File: src/rtl/phase_sequencer.sv
// Instruction phase sequencer: IDLE/RUN/STEP FSM walking a one-hot stage through NUM_STAGES phases.
// Optional performance counters are built only when SEQ_PERF_CNT_EN is defined.
module phase_sequencer #(
   parameter int NUM_STAGES = 4,
   parameter int CNT_W      = 32,
   parameter int IDX_W      = $clog2(NUM_STAGES)
) (
   input  logic                  i_clk,
   input  logic                  i_reset_n,
   input  logic                  i_run,
   input  logic                  i_step,
   input  logic                  i_stall,
   input  logic                  i_flush,
   output logic [NUM_STAGES-1:0] o_stage_act,
   output logic [NUM_STAGES-1:0] o_stage_en,
   output logic [IDX_W-1:0]      o_stage_idx,
   output logic                  o_retire,
   output logic                  o_busy,
   output logic                  o_halted,
   output logic [CNT_W-1:0]      o_retire_cnt,
   output logic [CNT_W-1:0]      o_stall_cnt,
   output logic [1:0]            o_fsm_state
);

   // Handshake: a stage commits in any busy cycle with i_stall=0 and i_flush=0;
   // i_flush wins over i_stall and over the last-stage commit.
   typedef enum logic [1:0] {
      ST_IDLE = 2'd0,
      ST_RUN  = 2'd1,
      ST_STEP = 2'd2
   } state_t;

   localparam logic [IDX_W-1:0] LAST_IDX = IDX_W'(NUM_STAGES - 1);

   state_t            state_q, state_d;
   logic [IDX_W-1:0]  idx_q, idx_d;
   logic              busy;
   logic              commit;
   logic              last_commit;
   logic [NUM_STAGES-1:0] act;

   assign busy        = (state_q != ST_IDLE);
   assign commit      = busy & ~i_stall & ~i_flush;
   assign last_commit = commit & (idx_q == LAST_IDX);

   always_ff @(posedge i_clk or negedge i_reset_n) begin
      if (!i_reset_n) begin
         state_q <= ST_IDLE;
         idx_q   <= '0;
      end else begin
         state_q <= state_d;
         idx_q   <= idx_d;
      end
   end

   always_comb begin
      state_d = state_q;
      idx_d   = idx_q;
      case (state_q)
         ST_IDLE: begin
            idx_d = '0;
            if (i_run)       state_d = ST_RUN;
            else if (i_step) state_d = ST_STEP;
         end
         ST_RUN, ST_STEP: begin
            // Flush and retire share the same exit rule: only RUN with i_run held keeps going.
            if (i_flush) begin
               idx_d   = '0;
               state_d = (state_q == ST_RUN && i_run) ? ST_RUN : ST_IDLE;
            end else if (!i_stall) begin
               if (idx_q == LAST_IDX) begin
                  idx_d   = '0;
                  state_d = (state_q == ST_RUN && i_run) ? ST_RUN : ST_IDLE;
               end else begin
                  idx_d = idx_q + IDX_W'(1);
               end
            end
         end
         default: begin
            state_d = ST_IDLE;
            idx_d   = '0;
         end
      endcase
   end

   always_comb begin
      act         = busy ? (NUM_STAGES'(1) << idx_q) : '0;
      o_stage_act = act;
      o_stage_en  = act & ~{NUM_STAGES{i_stall}} & ~{NUM_STAGES{i_flush}};
      o_stage_idx = idx_q;
      o_retire    = last_commit;
      o_busy      = busy;
      o_halted    = ~busy;
      o_fsm_state = state_q;
   end

`ifdef SEQ_PERF_CNT_EN
   logic [CNT_W-1:0] retire_cnt_q;
   logic [CNT_W-1:0] stall_cnt_q;

   // Retire count wraps; stall count saturates so long stalls never read as short ones.
   always_ff @(posedge i_clk or negedge i_reset_n) begin
      if (!i_reset_n) begin
         retire_cnt_q <= '0;
         stall_cnt_q  <= '0;
      end else begin
         if (last_commit)
            retire_cnt_q <= retire_cnt_q + CNT_W'(1);
         if (busy && i_stall && !i_flush && (stall_cnt_q != '1))
            stall_cnt_q <= stall_cnt_q + CNT_W'(1);
      end
   end

   assign o_retire_cnt = retire_cnt_q;
   assign o_stall_cnt  = stall_cnt_q;
`else
   assign o_retire_cnt = '0;
   assign o_stall_cnt  = '0;
`endif

endmodule

File: config.mk
export PLATFORM = asap7
export DESIGN_NAME = phase_sequencer
export DESIGN_NICKNAME = d
export VERILOG_FILES = /design/src/rtl/phase_sequencer.sv
export SDC_FILE = /design/constraint.sdc
export NUM_CORES = 1
export LEC_CHECK = 0
export ABC_CLOCK_PERIOD_IN_PS = 320
export BUFFER_PORTS_ARGS = -buffer_cell BUFx4_ASAP7_75t_R
export CORE_MARGIN = 1.5
export CORE_UTILIZATION = 38
export CORNER = BC
export DETAILED_ROUTE_END_ITERATION = 10
export PLACE_DENSITY = 0.93
export SETUP_SLACK_MARGIN = 40.0
export SYNTH_ARGS = -nofsm -noshare
export SYNTH_HDL_FRONTEND = slang
export SYNTH_SLANG_ARGS = --single-unit
File: constraint.sdc
# times in ps, capacitances in fF
create_clock -name i_clk -period 320 [get_ports i_clk]
set_clock_uncertainty 20 [all_clocks]
set_input_delay 32 -clock i_clk [delete_from_list [all_inputs] [get_ports i_clk]]
set_output_delay 32 -clock i_clk [all_outputs]
set_load 2 [all_outputs]
==> summary.txt, run 1 <==
Run status
  • Outcome: completed

Timing
  • Post-Route Setup TNS: 0 ps
  • Setup violators final: 0
  • Final period util: 66.90%
  • Final Hold Vio Count: 0
  • Max-slew violation count: 0
  • Final Critical Period: 214.1 ps
  • Slew @ Worst Pin: 53.62 ps
  • WHS: 7.672 ps
  • Slew margin rel.: between 80% and 90%
  • RSZ-0062 raised after global routing: no
  • Max Fclk: 4.671 GHz

Die
  • Die span in y: 7.935 µm
  • Core area: 22.56 µm²
  • Die width: 7.935 µm
  • Num rows: 17
  • Die Footprint: 62.96 µm²
  • Initial Utilization: about two fifths
  • Ports: 85

Worst setup path
  • CP bufs+invs: 1
  • Setup CP Type: flip-flop to output port
  • Crit-path cells: NAND2x2, AND3x2, AND2x4, BUFx4
  • Reg2Reg Depth: 3
  • WP depth: 4
  • CP max FO: 8
  • Crit-path leading delay family: simple AND/OR/NAND/NOR gates
  • Crit. End Element: output port
  • Setup crit start kind: flip-flop
  • Critical Path Max Stage Delay: 54 ps
  • Crit path DAT: 162 ps
  • CP max stage cell: DFFASRHQNx1
  • Critical path required time: 268 ps

Global route
  • Grt M4 use: 3.686%
  • Routing usage on M2: 7.339%
  • Largest net degree at the start of global routing: 9
  • Number of global-route vias before repair: 656
  • M3 usage: 6.518%
  • GR Overflow Total: 0
  • Total GRT Usage: 4.294%
  • First-pass GRT wire length: between 300 and 400 µm
  • GR peak layer: M2

Clock network
  • Htree depth: 1
  • Clock slew at reported path FFs: 8 ps
  • CTS tree: built
  • Num Clock Sinks: 4
  • CTS Root Cell: BUFx2
  • CTS Buf Count: 3
  • CTS Buffer Depth: 2
  • Clk Latency, worst-skew pair: 25 ps
  • Post_cts resized: 0

Drt
  • Vias: between 600 and 700
  • Routed len/inst: around 1.4 µm
  • Final wirelength: 232 µm
  • First-pass iteration count of the detailed router: 2
  • Initial drt markers: 27
  • DRT antenna net count: 0
  • Via/cell ratio: 3.901
  • # DRC: 0

Placement
  • PortBufs: 20
  • Hpwl dp: between 200 and 250 µm
  • Gpl congestion: 0.4580

Run
  • Max Cap Viol: 0

Pwr
  • Power Dens Cells: 7339 mW/mm²
  • Leakage: 4.782 nW
  • Max IR drop VDD: 1.753 mV

Yosys
  • Post-synthesis sequential area ratio: between 15 and 20%
  • Mean Syn Cell Area: 0.09076 µm²
  • Synth warnings: 1
  • Post-Syn Area: 9.258 µm²
  • Post-synthesis cell type count: 18
  • Mapped Cells: 102
  • Synthesis-stage register bit count: 4

Cells and area
  • Most frequent cells in the layout: 64 x TIELOx1, 20 x BUFx4, 5 x INVx1, 5 x AND3x1, 5 x BUFx2
  • Nets: 135
  • FILL cells: 141
  • Ant. Diodes: 0
  • Area Overhead vs Synth: 15.12%
  • Commonest non-fill, non-tap cell in the layout: TIELOx1
  • Share of post-route cells with drive strength above 1: 32.28%

Min path
  • Hold depth: 2
  • Worst min path class: input port to flip-flop
cells by family (layout without fill, tap and decap cells):
logic type,after synthesis,count (layout),share of synthesized area [%]
other,2,68,0.9449
AOI/OAI and AO/OA,3,3,3.465
buffers and inverters,73,32,56.38
and+or+nand+nor,19,19,21.10
xor gates and xnor gates,1,1,1.732
DFF,4,4,16.38
per-layer routing:
layer,routed length [µm],vias up
M4,43,45
M5,40,0
M2,68,264
M7,0,-
M6,0,0
M3,81,93
M1,-,226
worst reg2reg max path: stages (launching register included):
cell,delay (ps)
DFFASRHQNx1,54
NAND2x2,25
AND3x1,24
AND3x2,21
final cells by class:
cell class                 instances  area, µm²  area share (%)
clock buffer                       3     0.2187           2.052
inverter                           7     0.3353           3.146
multi-input combinational         23      2.435           22.85
sequential                         4      1.516           14.23
tap                               34     0.9914           9.302
tie                               68      2.974           27.91
timing repair buffer              22      2.187           20.52
synthesized netlist by cell type:
| cell type | instances | area [µm²] |
|---|---|---|
| AND2x2 | 2 | 0.1750 |
| AND2x4 | 3 | 0.4374 |
| AND3x1 | 5 | 0.4374 |
| AND3x2 | 4 | 0.4082 |
| BUFx2 | 65 | 4.739 |
| BUFx6f | 1 | 0.1458 |
| DFFASRHQNx1 | 4 | 1.516 |
| INVx1 | 5 | 0.2187 |
| INVx2 | 2 | 0.1166 |
| NAND2x2 | 1 | 0.1458 |
| NOR2x1 | 2 | 0.1750 |
| OA21x2 | 2 | 0.2041 |
| OAI21x1 | 1 | 0.1166 |
| OR2x2 | 1 | 0.08748 |
| OR3x1 | 1 | 0.08748 |
| TIEHIx1 | 1 | 0.04374 |
| TIELOx1 | 1 | 0.04374 |
| XOR2x2 | 1 | 0.1604 |
sequential cells by signal, summed over array words and instances (netlist names):
name         cells
o_fsm_state      2
o_stage_idx      2
report_power, final:
group,internal [mW],switching (mW),total (mW)
clock network,0.0123,0.00758,0.0199
logic,0.0160,0.0241,0.0401
registers,0.0149,0.00324,0.0182
total,0.0433,0.0349,0.0782
final timing paths:
kind                                   to            from  slack [ps]
hold reg to reg            o_fsm_state[1]  o_fsm_state[0]          35
hold / removal             o_fsm_state[0]           i_run           8
setup / recovery            o_stage_en[1]  o_fsm_state[1]         106
max in group asynchronous  o_stage_idx[0]       i_reset_n         260
setup reg to reg           o_stage_idx[1]  o_fsm_state[1]         163
min in group asynchronous  o_fsm_state[0]       i_reset_n           9
through the flow:
stage	setup slack [ps]	instances	cell area (µm²)	power, mW	util (%)
2_1_floorplan	147.1	168	12.15	0.06270	-
3_3_place_gp	136.1	156	10.29	0.05697	45.64
3_5_place_dp	133.5	156	10.29	0.05715	45.64
4_1_cts	105.2	161	10.66	0.07769	47.25
5_1_grt	99.66	161	10.66	0.08222	47.25
6_report	105.9	161	10.66	0.07822	47.25
what timing repair did:
action                    CTS  global route
hold buffers                2             0
setup buffers               0             0
hold endpoints to repair    4             0
No activity file was read; power rests on OpenSTA's default activity.
==> run 2, diff against run 1 <==
--- a/config.mk
+++ b/config.mk
@@ -5,13 +5,14 @@
 export SDC_FILE = /design/constraint.sdc
 export NUM_CORES = 1
 export LEC_CHECK = 0
-export ABC_CLOCK_PERIOD_IN_PS = 320
+export ABC_AREA = 1
+export ABC_CLOCK_PERIOD_IN_PS = 220
 export BUFFER_PORTS_ARGS = -buffer_cell BUFx4_ASAP7_75t_R
 export CORE_MARGIN = 1.5
 export CORE_UTILIZATION = 38
 export CORNER = BC
 export DETAILED_ROUTE_END_ITERATION = 10
-export PLACE_DENSITY = 0.93
+export PLACE_DENSITY = 0.89
 export SETUP_SLACK_MARGIN = 40.0
 export SYNTH_ARGS = -nofsm -noshare
 export SYNTH_HDL_FRONTEND = slang
==> constraint.sdc (replaced) <==
# times in ps, capacitances in fF
create_clock -name i_clk -period 220 [get_ports i_clk]
set_clock_uncertainty 20 [all_clocks]
set_input_delay 22 -clock i_clk [delete_from_list [all_inputs] [get_ports i_clk]]
set_output_delay 22 -clock i_clk [all_outputs]
set_load 2 [all_outputs]
==> summary.txt, run 2 <==
Run status
  • Outcome: completed (unchanged)

Die
  • Core area: 27.15 µm² (was 22.56 µm²)
  • Num rows: 19 (was 17)
  • Die span in y: 8.317 µm (was 7.935 µm)
  • Ports: 85 (unchanged)
  • Die Footprint: 69.17 µm² (was 62.96 µm²)
  • Die width: 8.317 µm (was 7.935 µm)
  • Initial Utilization: 39.58% (was 41.05%)

Yosys
  • Top cell type's share of synthesized area: 44.10% (was 51.18%)
  • Yosys top cell by area: BUFx2 (unchanged)
  • Largest family of logic cells by synthesized area: buffers and inverters (unchanged)
  • Post-Syn Area: 10.75 µm² (was 9.258 µm²)
  • Synth warnings: 1 (unchanged)
  • Synthesis-stage register bit count: 4 (unchanged)
  • Post-synthesis cell type count: 20 (was 18)
  • Top-count cell post-synth: BUFx2 (unchanged)
  • Mean Syn Cell Area: 0.09263 µm² (was 0.09076 µm²)
  • Asr flop ratio synth: 100.0% (unchanged)
  • Simple-Gate Fraction of Synth Area: 24.69% (was 21.10%)
  • Post-synthesis sequential area ratio: 14.11% (was 16.38%)
  • Post-synthesis xor/xnor area fraction: 1.493% (was 1.732%)
  • Area contributors post-synth: BUFx2 44%, DFFASRHQNx1 14%, NAND2x1 6.5% (was BUFx2 51%, DFFASRHQNx1 16%, AND2x4 4.7%)
  • Adder-Cell Fraction of Synth Area: 0% (unchanged)
  • Synth Flop Type: DFFASRHQNx1 (unchanged)
  • Mapped Cells: 116 (was 102)
  • Commonest cells in the netlist: 65 x BUFx2, 8 x NAND2x1, 6 x INVx1 (was 65 x BUFx2, 5 x AND3x1, 5 x INVx1)
  • Compound-Gate Fraction of Synth Area: 8.412% (was 3.465%)

Clock network
  • Clk Latency, worst-skew pair: 25 ps (about the same)
  • CTS Buffer Depth: 2 (unchanged)
  • CTS tree: built (unchanged)
  • Htree depth: 1 (unchanged)
  • Clock slew at reported path FFs: 7 ps (was 8 ps)
  • CTS Buf Count: 3 (unchanged)
  • CTS Root Cell: BUFx2 (unchanged)
  • Num Clock Sinks: 4 (unchanged)

Timing
  • Final WS setup: 34.84 ps (was 105.9 ps)
  • RSZ-0062 raised after global routing: yes (was no)
  • Max Fclk: around 5.4 GHz
  • Post-Route Setup TNS: 0 ps (unchanged)
  • Slew @ Worst Pin: 40.42 ps (was 53.62 ps)
  • Setup violators final: 0 (unchanged)
  • Final Critical Period: 185.2 ps
  • Final period util: ~84%
  • Max-slew violation count: 0 (unchanged)
  • WHS: 2.242 ps (was 7.672 ps)
  • Final Hold Vio Count: 0 (unchanged)
  • Slew margin rel.: 87.37% (was 83.24%)

Worst setup path
  • CP max stage cell: DFFASRHQNx1 (unchanged)
  • Crit. End Element: output port (unchanged)
  • Critical Path Max Stage Delay: 43 ps (was 54 ps)
  • Crit-path cells: AND2x4, INVx5, AND3x4, AND2x4, BUFx6f (was NAND2x2, AND3x2, AND2x4, BUFx4)
  • CP max FO: 7 (was 8)
  • Cell mode on critical path: AND2x4
  • CP bufs+invs: 2 (was 1)
  • Crit path DAT: 143 ps (was 162 ps)
  • Crit-path leading delay family: simple AND/OR/NAND/NOR gates (unchanged)
  • Critical path required time: 178 ps (was 268 ps)
  • Setup crit start kind: flip-flop (unchanged)
  • Setup CP Type: flip-flop to output port (unchanged)

Drt
  • Vias: 764 (was 628)
  • Final wirelength: 261 µm (was 232 µm)
  • First-pass iteration count of the detailed router: 2 (unchanged)
  • Via/cell ratio: 4.064 (was 3.901)
  • DRT antenna net count: 0 (unchanged)
  • Routed len/inst: 1.388 µm (was 1.441 µm)
  • Initial drt markers: 5 (was 27)
  • # DRC: 0 (unchanged)

Cells and area
  • Area Overhead vs Synth: 24.43% (was 15.12%)
  • Finished Core Util: 49.25% (was 47.25%)
  • Finished Layout Cells: 188 (was 161)
  • Nets: 158 (was 135)
  • Most frequent cells in the layout: 64 x TIELOx1, 16 x BUFx4, 8 x NAND2x1, 8 x BUFx3, 6 x BUFx2 (was 64 x TIELOx1, 20 x BUFx4, 5 x INVx1, 5 x AND3x1, 5 x BUFx2)
  • Share of post-route cells with drive strength above 1: 34.00% (was 32.28%)
  • Ant. Diodes: 0 (unchanged)
  • Commonest non-fill, non-tap cell in the layout: TIELOx1 (unchanged)

Pwr
  • Power Dens Cells: 28000 mW/mm² (was 7339 mW/mm²)
  • Leakage: 6.972 nW (was 4.782 nW)
  • Max IR drop VDD: 14.90 mV (was 1.753 mV)

Placement
  • PortBufs: 20 (unchanged)
  • Hpwl dp: 229.5 µm (was 221.2 µm)
  • Gpl congestion: 0.4630 (was 0.4580)
  • Dpl ws: 40.56 ps (was 133.5 ps)
  • Placed Cells: 175 (was 156)

Global route
  • Largest net degree at the start of global routing: 8 (was 9)
  • Total GRT Usage: 4.493% (was 4.294%)
  • GR Overflow Total: 0 (unchanged)
  • Number of global-route vias before repair: 801 (was 656)
  • First-pass GRT wire length: 385 µm (was 318 µm)

Min path
  • Worst min path class: input port to flip-flop (unchanged)

Run
  • Max Cap Viol: 0 (unchanged)
run 2: metrics by stage:
step,area (µm²),power (mW)
after floorplan,13.63,0.2632
after global placement,11.98,0.3052
after detailed placement,11.98,0.3064
after CTS,13.27,0.3650
after global routing,13.37,0.3907
final,13.37,0.3743
run 2: logic make-up after synthesis:
family | count (synthesis)
other cells | 2
xor+xnor | 1
compound gates | 8
simple gates | 25
buf+inv | 76
flops | 4
run 2: where the power goes:
group	switching [mW]	internal [mW]	total [mW]
sequential	0.0119	0.0402	0.0521
clock	0.0100	0.0179	0.0279
combinational	0.149	0.145	0.294
total	0.171	0.203	0.374
run 2: final timing paths:
check                               start              to  slack (ps)  depth (start not counted)
min reg2reg                o_fsm_state[1]  o_fsm_state[1]          37                          2
min in group asynchronous       i_reset_n  o_fsm_state[1]          11                          4
min                                 i_run  o_fsm_state[1]           2                          4
max                        o_fsm_state[1]   o_stage_en[0]          35                          5
max reg2reg                o_stage_idx[0]  o_fsm_state[0]          61                          6
max in group asynchronous       i_reset_n  o_stage_idx[0]         158                          4
run 2: final cells by class:
class / instances / area (µm²)
clock buffers: 3 / 0.2187
fillers: 157 / 13.78
well taps: 38 / 1.108
multi-input cells: 34 / 3.893
flip-flops and latches: 4 / 1.516
repair buffers: 31 / 3.106
inverters: 10 / 0.5540
tie cells: 68 / 2.974
run 2: repair_timing:
item | in CTS | in global routing
pin swaps | 1 | 1
hold buffers | 3 | 0
setup endpoints to repair | 9 | 9
resized for setup | 10 | 1
setup buffers | 6 | 1
cloned | 0 | 0
hold endpoints to repair | 4 | 0
run 2: layer usage:
layer  up-vias  track usage (%)  wire [µm]
M5           0            2.747         29
M2         340            8.193         86
M4          41            4.204         47
M7           -                0          0
M1         284                -          -
M6           0                0          0
M3          99            7.374         98
run 2: worst reg2reg max path: stages (launching register included):
cell and delay [ps]:
DFFASRHQNx1 53, INVx2 11, BUFx3 17, AO21x1 17, NOR2x1 9, OAI21x1 8
NAND2x1 10
==> run 3, diff against run 2 <==
--- a/config.mk
+++ b/config.mk
@@ -6,7 +6,7 @@
 export NUM_CORES = 1
 export LEC_CHECK = 0
 export ABC_AREA = 1
-export ABC_CLOCK_PERIOD_IN_PS = 220
+export ABC_CLOCK_PERIOD_IN_PS = 190
 export BUFFER_PORTS_ARGS = -buffer_cell BUFx4_ASAP7_75t_R
 export CORE_MARGIN = 1.5
 export CORE_UTILIZATION = 38
==> constraint.sdc (replaced) <==
# times in ps, capacitances in fF
create_clock -name i_clk -period 190 [get_ports i_clk]
set_clock_uncertainty 20 [all_clocks]
set_input_delay 19 -clock i_clk [delete_from_list [all_inputs] [get_ports i_clk]]
set_output_delay 19 -clock i_clk [all_outputs]
set_load 2 [all_outputs]
==> summary.txt, run 3 (synthesis results as in run 2) <==
Cells and area
  • Commonest non-fill, non-tap cell in the layout: TIELOx1 (unchanged)
  • FILL cells: 163 (was 157)
  • Sequential cell area: 1.516 µm² (unchanged)
  • Share of post-route cells with drive strength above 1: 37.01% (was 34.00%)
  • Multi-input gate area: 4.068 µm² (was 3.893 µm²)
  • Nets: 162 (was 158)
  • Most frequent cells in the layout: 64 x TIELOx1, 15 x BUFx4, 8 x BUFx6f, 8 x BUFx3 (was 64 x TIELOx1, 16 x BUFx4, 8 x NAND2x1, 8 x BUFx3, 6 x BUFx2)
  • Ant. Diodes: 0 (unchanged)
  • Area Overhead vs Synth: 32.16% (was 24.43%)

Pwr
  • Comb power frac: 82.1% (was 78.6%)
  • Flop pwr share: 11.3% (was 13.9%)
  • Switch share: 43.55% (was 45.71%)
  • Psw: 0.2118 mW (was 0.1711 mW)
  • Leakage: 7.844 nW (was 6.972 nW)
  • Clock share of power: 6.6% (was 7.5%)
  • P_int: 0.2745 mW (was 0.2032 mW)
  • Power Dens Cells: 34250 mW/mm² (was 28000 mW/mm²)
  • Max IR drop VDD: 14.92 mV (was 14.90 mV)

Clock network
  • Htree depth: 1 (unchanged)
  • CTS tree: built (unchanged)
  • CTS Buf Count: 3 (unchanged)
  • Clock slew at reported path FFs: 7 ps (about the same)
  • Clk Latency, worst-skew pair: 25 ps (about the same)
  • Num Clock Sinks: 4 (unchanged)
  • CTS Root Cell: BUFx2 (unchanged)
  • CTS Buffer Depth: 2 (unchanged)

Drt
  • Final wirelength: 264 µm (was 261 µm)
  • Vias: 779 (was 764)
  • DRT M2 WL: 78 µm (was 86 µm)
  • # DRC: 0 (unchanged)
  • First-pass iteration count of the detailed router: 1 (was 2)
  • M4 WL post-DR: 40 µm (was 47 µm)
  • DRT antenna net count: 0 (unchanged)
  • Initial drt markers: 0 (was 5)
  • Routed len/inst: 1.375 µm (was 1.388 µm)
  • Via/cell ratio: 4.057 (was 4.064)
  • WL M3: 109 µm (was 98 µm)

Worst setup path
  • Reg2Reg Depth: 6 (unchanged)
  • Setup CP Type: flip-flop to output port (unchanged)
  • Critical R2R Capture: o_fsm_state[0] (unchanged)
  • Reg2reg setup slack: 26 ps (was 61 ps)
  • Crit path DAT: 143 ps (about the same)
  • Worst R2R Start: o_fsm_state[0] (was o_stage_idx[0])
  • Critical path required time: 151 ps (was 178 ps)
  • End of the critical path: o_stage_en[1] (was o_stage_en[0])
  • Setup crit start kind: flip-flop (unchanged)
  • Crit. End Element: output port (unchanged)
  • CP max FO: 7 (unchanged)
  • CP startpoint: o_fsm_state[1] (unchanged)

Global route
  • Total GRT Usage: 4.451% (was 4.493%)
  • First-pass GRT wire length: 377 µm (was 385 µm)
  • Number of global-route vias before repair: 827 (was 801)
  • GR Overflow Total: 0 (unchanged)
  • Largest net degree at the start of global routing: 8 (unchanged)

Timing
  • WHS: 6.134 ps (was 2.242 ps)
  • Slew @ Worst Pin: 36.93 ps (was 40.42 ps)
  • Final WS setup: 7.765 ps (was 34.84 ps)
  • Final Critical Period: 182.2 ps
  • Max Fclk: between 5 and 6 GHz
  • Final Hold Vio Count: 0 (unchanged)
  • Final period util: a little over nine tenths
  • RSZ-0062 raised after global routing: yes (unchanged)
  • Setup violators final: 0 (unchanged)
  • Post-Route Setup TNS: 0 ps (unchanged)
  • Max-slew violation count: 0 (unchanged)
  • Slew margin rel.: 88.46% (was 87.37%)

Min path
  • Hold depth: 3 (was 4)
  • Worst min path class: input port to flip-flop (unchanged)

Die
  • Core area: 27.15 µm² (unchanged)
  • Initial Utilization: 39.58% (unchanged)
  • Die width: 8.317 µm (unchanged)
  • Ports: 85 (unchanged)
  • Die Footprint: 69.17 µm² (unchanged)
  • Num rows: 19 (unchanged)
  • Die span in y: 8.317 µm (unchanged)

Run status
  • Outcome: completed (unchanged)

Placement
  • Gpl congestion: 0.4584 (was 0.4630)
  • Dpl ws: 23.58 ps (was 40.56 ps)
  • PortBufs: 20 (unchanged)
  • Hpwl dp: 233.9 µm (was 229.5 µm)

Run
  • Max Cap Viol: 0 (unchanged)
## run 3: layout make-up
class | instances | share of cell area (%)
Multi-Input combinational cell | 34 | 28.64
Timing Repair Buffer | 35 | 25.98
Tie cell | 68 | 20.94
Sequential cell | 4 | 10.68
Tap cell | 38 | 7.803
Inverter | 10 | 4.415
Clock buffer | 3 | 1.540
## run 3: worst min path at each step
stage,startpoint,endpoint,slack (ps)
2_1_floorplan,i_reset_n,o_fsm_state[0],-18
3_3_place_gp,i_reset_n,o_fsm_state[0],-2
3_5_place_dp,i_reset_n,o_fsm_state[0],-2
4_1_cts,i_flush,o_stage_idx[1],5
5_1_grt,i_flush,o_stage_idx[1],7
6_report,i_flush,o_stage_idx[1],6
## run 3: routing by layer
layer	vias up	part of all wire, %	track usage (%)
M2	341	30	6.565
M1	292	-	-
M4	48	15	4.084
M7	-	0	0
M5	0	13	3.541
M6	0	0	0
M3	98	41	8.102
## run 3: per-stage QoR
step / area [µm²] / utilization, % / power [mW] / cells
after floorplan: 13.95 / - / 0.3119 / 182
after global placement: 12.38 / 45.60 / 0.3671 / 176
after detailed placement: 12.38 / 45.60 / 0.3676 / 176
after CTS: 14.01 / 51.61 / 0.4726 / 190
after global routing: 14.20 / 52.31 / 0.5053 / 192
final: 14.20 / 52.31 / 0.4863 / 192
## run 3: repair_timing
action | 4_1_cts | 5_1_grt
pin swaps | 7 | 6
hold buffers | 4 | 0
setup buffers | 7 | 2
endpoints found under the hold margin | 5 | 0
gates resized for setup | 18 | 1
endpoints found under the setup margin | 19 | 18
## run 3: worst max-delay path, stage by stage (launching register included)
cell	delay, ps
DFFASRHQNx1	43
AND2x4	21
INVx5	8
AND3x4	20
AND2x4	14
BUFx6f	11
## run 3: power groups by stage
stage                     Combinational (mW)  Clock (mW)  Sequential (mW)
final                                  0.400      0.0319           0.0550
after CTS                              0.384      0.0325           0.0556
after detailed placement               0.305           0           0.0622
after global routing                   0.416      0.0334           0.0558
after global placement                 0.305           0           0.0620
after floorplan                        0.248           0           0.0643
